==> src/rtl/audio_fe_pkg.sv <==
// Shared definitions for the audio front-end: STFFT-compatible defaults,
// power-spectrum FSM states and counter/bin width helpers.
package audio_fe_pkg;

  localparam int unsigned DEF_IW       = 18;
  localparam int unsigned DEF_FFT_SIZE = 256;
  localparam int unsigned DEF_PW       = 24;
  localparam int unsigned DEF_SHIFT    = 8;

  typedef enum logic [0:0] {
    WAIT_SYNC = 1'b0,
    RUN       = 1'b1
  } fps_state_e;

  function automatic int unsigned cnt_width(input int unsigned fft_size);
    return $clog2(fft_size);
  endfunction

  // Bins 0..FFT_SIZE/2 inclusive.
  function automatic int unsigned bin_width(input int unsigned fft_size);
    return $clog2(fft_size / 2 + 1);
  endfunction

endpackage

==> src/rtl/fft_power_spectrum_if.sv <==
// FFT-bin input stream and power-spectrum output stream of fft_power_spectrum.
interface fft_power_spectrum_if
  import audio_fe_pkg::*;
#(
  parameter int unsigned IW = DEF_IW,
  parameter int unsigned PW = DEF_PW,
  parameter int unsigned BW = bin_width(DEF_FFT_SIZE)
);

  logic            i_ce;
  logic [2*IW-1:0] i_fft_result;
  logic            i_fft_sync;
  logic            o_valid;
  logic [PW-1:0]   o_power;
  logic [BW-1:0]   o_bin;
  logic            o_last;
  logic            o_sat;
  logic            o_frame_err;

  modport slave (
    input  i_ce, i_fft_result, i_fft_sync,
    output o_valid, o_power, o_bin, o_last, o_sat, o_frame_err
  );

  modport master (
    output i_ce, i_fft_result, i_fft_sync,
    input  o_valid, o_power, o_bin, o_last, o_sat, o_frame_err
  );

endinterface

==> src/rtl/cplx_mag_sq.sv <==
// Two-stage |X|^2 pipeline: S1 registers re^2 and im^2, S2 registers their sum.
// A valid bit and an opaque tag travel alongside each sample.
module cplx_mag_sq #(
  parameter int unsigned IW = 18,
  parameter int unsigned TW = 9
) (
  input  logic                 i_clk,
  input  logic                 i_reset_n,
  input  logic                 i_valid,
  input  logic signed [IW-1:0] i_re,
  input  logic signed [IW-1:0] i_im,
  input  logic [TW-1:0]        i_tag,
  output logic                 o_valid,
  output logic [2*IW-1:0]      o_sum,
  output logic [TW-1:0]        o_tag
);

  logic signed [2*IW-1:0] re_x, im_x;
  logic [2*IW-1:0]        sq_re_q, sq_im_q;
  logic [TW-1:0]          tag1_q;
  logic                   valid1_q;

  // Squares are non-negative and below 2^(2*IW-1), so the sum cannot wrap.
  assign re_x = {{IW{i_re[IW-1]}}, i_re};
  assign im_x = {{IW{i_im[IW-1]}}, i_im};

  always_ff @(posedge i_clk) begin
    if (!i_reset_n) begin
      valid1_q <= 1'b0;
      sq_re_q  <= '0;
      sq_im_q  <= '0;
      tag1_q   <= '0;
      o_valid  <= 1'b0;
      o_sum    <= '0;
      o_tag    <= '0;
    end else begin
      valid1_q <= i_valid;
      sq_re_q  <= re_x * re_x;
      sq_im_q  <= im_x * im_x;
      tag1_q   <= i_tag;
      o_valid  <= valid1_q;
      o_sum    <= sq_re_q + sq_im_q;
      o_tag    <= tag1_q;
    end
  end

endmodule

==> src/rtl/fft_power_spectrum.sv <==
// Streaming power spectrum of the non-redundant FFT bins 0..FFT_SIZE/2, with
// frame tracking from the FFT sync pulse and a 3-cycle scaled/saturated output.
module fft_power_spectrum
  import audio_fe_pkg::*;
#(
  parameter int unsigned IW       = DEF_IW,
  parameter int unsigned FFT_SIZE = DEF_FFT_SIZE,
  parameter int unsigned PW       = DEF_PW,
  parameter int unsigned SHIFT    = DEF_SHIFT
) (
  input  logic                  i_clk,
  input  logic                  i_reset_n,
  fft_power_spectrum_if.slave   bus
);

  localparam int unsigned CW = cnt_width(FFT_SIZE);
  localparam int unsigned BW = bin_width(FFT_SIZE);
  localparam int unsigned TW = BW + 1;
  localparam logic [CW-1:0]   HALF = CW'(FFT_SIZE / 2);
  localparam logic [2*IW-1:0] PMAX = {{(2*IW-PW){1'b0}}, {PW{1'b1}}};

  fps_state_e     state_q, state_d;
  logic [CW-1:0]  cnt_q, cnt_d, bin_idx;
  logic           take, keep, err, frame_err_q;
  logic [TW-1:0]  tag_in, tag_s2;
  logic           valid_s2;
  logic [2*IW-1:0] sum_s2, shifted;
  logic           clip;

  logic           valid_q, last_q, sat_q;
  logic [PW-1:0]  power_q;
  logic [BW-1:0]  bin_q;

  // A sync always restarts the frame at bin 0, whatever the counter says.
  assign bin_idx = bus.i_fft_sync ? '0 : cnt_q;

  always_comb begin
    state_d = state_q;
    cnt_d   = cnt_q;
    take    = 1'b0;
    err     = 1'b0;
    if (bus.i_ce) begin
      case (state_q)
        WAIT_SYNC: if (bus.i_fft_sync) begin
          take    = 1'b1;
          state_d = RUN;
          cnt_d   = bin_idx + CW'(1);
        end
        RUN: if (bus.i_fft_sync) begin
          take  = 1'b1;
          err   = (cnt_q != '0);
          cnt_d = bin_idx + CW'(1);
        end else if (cnt_q == '0) begin
          err     = 1'b1;
          state_d = WAIT_SYNC;
        end else begin
          take  = 1'b1;
          cnt_d = cnt_q + CW'(1);
        end
        default: state_d = WAIT_SYNC;
      endcase
    end
  end

  assign keep   = take && (bin_idx <= HALF);
  assign tag_in = {bin_idx == HALF, bin_idx[BW-1:0]};

  always_ff @(posedge i_clk) begin
    if (!i_reset_n) begin
      state_q     <= WAIT_SYNC;
      cnt_q       <= '0;
      frame_err_q <= 1'b0;
    end else begin
      state_q     <= state_d;
      cnt_q       <= cnt_d;
      frame_err_q <= err;
    end
  end

  cplx_mag_sq #(.IW(IW), .TW(TW)) u_mag (
    .i_clk     (i_clk),
    .i_reset_n (i_reset_n),
    .i_valid   (keep),
    .i_re      (bus.i_fft_result[2*IW-1:IW]),
    .i_im      (bus.i_fft_result[IW-1:0]),
    .i_tag     (tag_in),
    .o_valid   (valid_s2),
    .o_sum     (sum_s2),
    .o_tag     (tag_s2)
  );

  assign shifted = sum_s2 >> SHIFT;
  assign clip    = shifted > PMAX;

  always_ff @(posedge i_clk) begin
    if (!i_reset_n) begin
      valid_q <= 1'b0;
      last_q  <= 1'b0;
      sat_q   <= 1'b0;
      power_q <= '0;
      bin_q   <= '0;
    end else begin
      valid_q <= valid_s2;
      last_q  <= valid_s2 && tag_s2[BW];
      sat_q   <= valid_s2 && clip;
      if (valid_s2) begin
        power_q <= clip ? '1 : shifted[PW-1:0];
        bin_q   <= tag_s2[BW-1:0];
      end
    end
  end

  assign bus.o_valid     = valid_q;
  assign bus.o_power     = power_q;
  assign bus.o_bin       = bin_q;
  assign bus.o_last      = last_q;
  assign bus.o_sat       = sat_q;
  assign bus.o_frame_err = frame_err_q;

endmodule
==> src/flat_wrapper.sv <==
// flat-port wrapper written by rule: the top's interface ports become plain ports
module fft_power_spectrum_flat import audio_fe_pkg::*;
#(
  parameter int unsigned IW       = DEF_IW,
  parameter int unsigned FFT_SIZE = DEF_FFT_SIZE,
  parameter int unsigned PW       = DEF_PW,
  parameter int unsigned SHIFT    = DEF_SHIFT
)
  (i_clk, i_reset_n, bus_i_ce, bus_i_fft_result, bus_i_fft_sync, bus_o_valid, bus_o_power, bus_o_bin, bus_o_last, bus_o_sat, bus_o_frame_err);
  fft_power_spectrum_if #(.IW(IW), .PW(PW)) bus_i ();
  input  logic i_clk;
  input  logic i_reset_n;
  input wire logic [$bits(bus_i.i_ce)-1:0] bus_i_ce;
  input wire logic [$bits(bus_i.i_fft_result)-1:0] bus_i_fft_result;
  input wire logic [$bits(bus_i.i_fft_sync)-1:0] bus_i_fft_sync;
  output wire logic [$bits(bus_i.o_valid)-1:0] bus_o_valid;
  output wire logic [$bits(bus_i.o_power)-1:0] bus_o_power;
  output wire logic [$bits(bus_i.o_bin)-1:0] bus_o_bin;
  output wire logic [$bits(bus_i.o_last)-1:0] bus_o_last;
  output wire logic [$bits(bus_i.o_sat)-1:0] bus_o_sat;
  output wire logic [$bits(bus_i.o_frame_err)-1:0] bus_o_frame_err;
  assign bus_i.i_ce = bus_i_ce;
  assign bus_i.i_fft_result = bus_i_fft_result;
  assign bus_i.i_fft_sync = bus_i_fft_sync;
  assign bus_o_valid = bus_i.o_valid;
  assign bus_o_power = bus_i.o_power;
  assign bus_o_bin = bus_i.o_bin;
  assign bus_o_last = bus_i.o_last;
  assign bus_o_sat = bus_i.o_sat;
  assign bus_o_frame_err = bus_i.o_frame_err;
  fft_power_spectrum #(.IW(IW), .FFT_SIZE(FFT_SIZE), .PW(PW), .SHIFT(SHIFT)) u_core (.i_clk(i_clk), .i_reset_n(i_reset_n), .bus(bus_i));
endmodule
==> config.mk <==
export PLATFORM = asap7
export DESIGN_NAME = fft_power_spectrum_flat
export DESIGN_NICKNAME = d
export VERILOG_FILES = /design/src/rtl/audio_fe_pkg.sv /design/src/rtl/fft_power_spectrum_if.sv /design/src/rtl/cplx_mag_sq.sv /design/src/rtl/fft_power_spectrum.sv /design/src/flat_wrapper.sv
export SDC_FILE = /design/constraint.sdc
export NUM_CORES = 2
export LEC_CHECK = 0
export BUFFER_PORTS_ARGS = -buffer_cell BUFx2_ASAP7_75t_R
export CORE_ASPECT_RATIO = 0.9
export CORE_UTILIZATION = 60
export CORNER = TC
export CTS_CLUSTER_SIZE = 28
export DETAILED_ROUTE_END_ITERATION = 8
export GPL_ROUTABILITY_DRIVEN = 0
export PLACE_DENSITY = 0.79
export SYNTH_ARGS = -nofsm -noshare
export SYNTH_HDL_FRONTEND = slang
export SYNTH_SLANG_ARGS = --single-unit
export TNS_END_PERCENT = 30
==> constraint.sdc <==
# times in ps, capacitances in fF
create_clock -name i_clk -period 1350 [get_ports i_clk]
set_input_delay 67.5 -clock i_clk [delete_from_list [all_inputs] [get_ports i_clk]]
set_output_delay 67.5 -clock i_clk [all_outputs]
set_load 5 [all_outputs]
# Yosys cells after proc, flatten, opt, wreduce, memory -nomap -nowiden
# Index checks and enable logic that the tools add are counted.
# W data, S select, Z words.
# op_classes
n_addsub	3
mul	2
magnitude_cmp	2
eq_ne	3
mux	13
bitwise_logic	1
n_reduce_logical	7
# op_table
op	n
$mul A18 B18 Y36	2
$add A36 B36 Y36	1
$mux W8	4
$gt A28 B24 Y1 const B	1
$mux W24	1
$add A8 B1 Y8 const B	2
$pmux W8 S2	1
$eq A8 B8 Y1 const B	1
$le A8 B8 Y1 const B	1
$logic_not A8 Y1	1
$reduce_bool A8 Y1	1
$mux W1	6
$reduce_and A3 Y1	2
$logic_and A1 B1 Y1	3
$ne A3 B3 Y1 const B	1
$ne A2 B2 Y1 const B	1
$pmux W1 S2	1
$not A1 Y1	1
# word_totals
regBits	173
in_bits	40

# Depth between registers and ports, before layout
# depth
depth_word	6
depth_mapped	27

# Hierarchy
# A second synthesis with hierarchy kept.
# hier_totals
hier_cells	3363
hier_area_um2	401.387
# modules_own_cells
mod	instances	cells_per_inst	area_per_inst_um2	seq_area_each_um2
cplx_mag_sq	1	3132	372.490	36.742
fft_power_spectrum	1	231	28.898	13.122

# Worst setup path before layout
# OpenSTA, ideal clock, no wires.
# synth_path
path_type	input to register
start	in bus_i_fft_result[3]
end	reg u_core.u_mag.sq_im_q[34]
setup_time_ps	17.2
arrival_ps	922.9
t_required_ps	1332.8
setup_slack_ps	410.0
cell_stages	23
n_path_buf	3
path_cell_list	BUFx2 BUFx2 BUFx2 NAND2x1 FAx1 FAx1 XNOR2x2 FAx1 INVx1 FAx1 INVx1 FAx1 XNOR2x2 OR3x1 OA31x2 OA21x2 AO211x2 AO21x1 OA211x2 OA21x2 OA21x2 XNOR2x2 AND2x2
# synth_between
elab_chain_len	1
# synth_lines
element	line_no	source
start: declaration	flat_wrapper.sv:14	input wire logic [$bits(bus_i.i_fft_result)-1:0] bus_i_fft_result;
$mul A18 B18 Y36	cplx_mag_sq.sv:39	sq_im_q <= im_x * im_x;
end signal: assignment	cplx_mag_sq.sv:39	
end: declaration	cplx_mag_sq.sv:19	logic [2*IW-1:0] sq_re_q, sq_im_q;
# No other way between the ends.
# A chain may end at the register's enable or synchronous reset.

# Final worst setup path
# Same ends and word-level chain as after synthesis.

==> out/metrics.cfg <==
[run_status]
outcome = complete, no violations

[timing]
skew_ps = 12.1
worst_pin_slew_ps = 223
setup_tns_ps = 0
fin_crit_ps = 940
timing.fmax_mhz = 1060
hold_viol = 0
period_share_pct = 69.6
slew_viol_final = 0
setup_viol = 0
relSlewSlack_pct = 30.2
rsz0062_at_grt = no

[final_layout]
syn2layout_area_growth_pct = 3.11
drive_gt1_share_pct = 44.6
antenna_cells = 0
fin_nets = 3781

[setup_path]
critPathMaxFanout = 30
reg2reg_from = u_core.u_mag.sq_re_q[14]
crit_required_ps = 1414
endpoint = u_core.u_mag.sq_im_q[34]
r2r_slack_ps = 936
crit_path_start_kind = input port
critPathArrivalTime_ps = 1004
r2r_cells = 11
worstSetupPathType = input port to flop
r2r_end = u_core.u_mag.o_sum[35]
cp-startpoint = bus_i_fft_result[3]
critPathCaptureType = flop

[synthesis]
synth_top_area_share_pct = 19.8
synth_top_flop_cell = DFFHQNx1
synth_cell_types = 44
yosysWarnings = 1
postSynthAreaPerCell_um2 = 0.119
netlist_top_cells_area = FAx1, XNOR2x2, DFFHQNx1, AND2x2, INVx1
synth-seq-area-share_pct = 11.7
syn_inst = 3373
syn_area_um2 = 401
ys_seq_elements = 161
synth_nets = 3803
async_flop_share_pct = 0
yosysTopAreaCell = FAx1

[clocking]
clk_latency_ps = 84
root_buffer = BUFx8
path_clk_slew_ps = 14
cts_buffer_depth = 2
cts_resized = 0
cts_sinks = 161
cts_buffers = 17
cts_tree = built
post-cts-setup-buffers = 0
postCtsHoldBufs = 0
cts.htree.levels = 4

[route]
routed_wl_mm = 6.63
wire_per_inst_um = 1.85
drc = 0
vias = 25200
ant_nets = 0
drt_first_pass_iters = 4
drtIter0Drc = 504
vias_per_cell = 7.02

[global_routing]
grt_use_total_pct = 10.6
grt_pass1_vias = 24000
grt_pass1_wl_mm = 11.2
grt_max_degree = 63
overflow = 0

[floorplan]
ios = 76
die-area_um2 = 777
design.core.area_um2 = 661
die_x_um = 29.3
die_h_um = 26.5
placementRows = 90
start_util_pct = 60.7

[placed_design]
io_buffers = 75
dp_hpwl_mm = 5.45

[flow_run]
drv_cap = 0

[worst_hold_path]
hold_depth = 2
min_path_type = input port to flop

[critical path: stages]
cell and delay, ps:
BUFx2 63, XNOR2x2 60, XNOR2x2 28, AND2x2 34
AO21x1 31, AO21x1 23, NAND2x1 20, INVx1 63
FAx1 80, INVx1 23, FAx1 45, INVx1 20
FAx1 39, INVx1 19, FAx1 86, XOR2x2 57
NAND2x1 13, OR3x1 33, OR3x1 30, AO21x1 21
OA211x2 37, OA21x2 27, OA21x2 24, XNOR2x2 28
AND2x2 19
[through the flow]
step	hold slack (ps)	util [%]	cells	worst slack, ps	cell area [µm²]
floorplan	48.6	-	3373	410	401
global placement	48.9	61.2	3558	342	405
detailed placement	49.2	61.2	3558	336	405
CTS	4.26	62.6	3590	425	414
global route	9.86	62.6	3590	374	414
finish	12.1	62.6	3590	410	414
[flip-flops by register name, summed over array words and instances, names as in the netlist, 8 cells and up]
signal / cells
u_core.u_mag.sq_im_q: 34
u_core.u_mag.sq_re_q: 34
u_core.u_mag.o_sum: 28
u_core.bus.o_power: 24
u_core.u_mag.o_tag: 9
u_core.u_mag.tag1_q: 9
u_core.bus.o_bin: 8
u_core.cnt_q: 8
[per-layer routing]
metal	GRT usage, %	wire [µm]
M2	26.5	2510
M3	22.2	3410
M4	1.91	643
M5	0.929	68
M6	0	0
M7	0	0
[cell type report]
type / instances / area (µm²)
Clock buffer: 19 / 5.95
Clock inverter: 13 / 2.97
Fill cell: 3349 / 247
Inverter: 716 / 31.4
Multi-Input combinational cell: 2376 / 314
Sequential cell: 161 / 46.9
Tap cell: 226 / 6.59
Timing Repair Buffer: 79 / 5.83
[cells in the final DEF, fill, tap and decap left out, types with 5 or more instances in the layout]
master / n
OA211x2: 30
NOR2x1: 95
XNOR2x2: 364
AOI21x1: 34
BUFx16f: 16
AO32x1: 9
AO221x1: 30
MAJx2: 218
OR2x2: 66
DFFHQNx1: 161
OR4x1: 11
AO22x1: 7
XOR2x2: 178
AND3x1: 72
BUFx3: 5
FAx1: 390
NAND3x1: 8
OR3x1: 41
OA21x2: 79
INVx1: 714
BUFx2: 74
OR5x1: 5
AND4x1: 16
AO21x1: 73
OA22x2: 8
AND2x2: 426
NAND2x1: 138
OAI21x1: 34
AOI211x1: 11
[worst min-delay path by stage]
stage | from | end | slack, ps
finish | bus_i_ce | u_core.bus.o_frame_err | 12
global route | bus_i_ce | u_core.bus.o_frame_err | 10
CTS | bus_i_ce | u_core.bus.o_frame_err | 4
detailed placement | u_core.u_mag.tag1_q[3] | u_core.u_mag.o_tag[3] | 49
global placement | u_core.u_mag.tag1_q[2] | u_core.u_mag.o_tag[2] | 49
floorplan | u_core.u_mag.o_tag[8] | u_core.bus.o_last | 49
[cell usage after synthesis (all sizes together), types with 4 or more instances]
cell,n
AND2,427
AND3,72
AND4,16
AND5,4
AO21,75
AO211,4
AO22,7
AO221,30
AO31,4
AO32,9
AOI21,34
AOI211,11
BUF,120
DFFHQN,161
FA,390
INV,716
MAJ,218
NAND2,139
NAND3,8
NOR2,95
NOR3,4
OA21,79
OA211,30
OA22,8
OA31,4
OAI21,34
OR2,66
OR3,41
OR4,11
OR5,5
XNOR2,365
XOR2,179
[logic make-up after synthesis]
group	share of synthesized area, %
compound gates	9.83
xor+xnor	21.7
fa+ha+maj	27.0
buf+inv	10.0
flops	11.7
simple gates	19.8
Power is not shown: default switching activity piles up to over one toggle a cycle in this logic, so the estimate is an artifact.
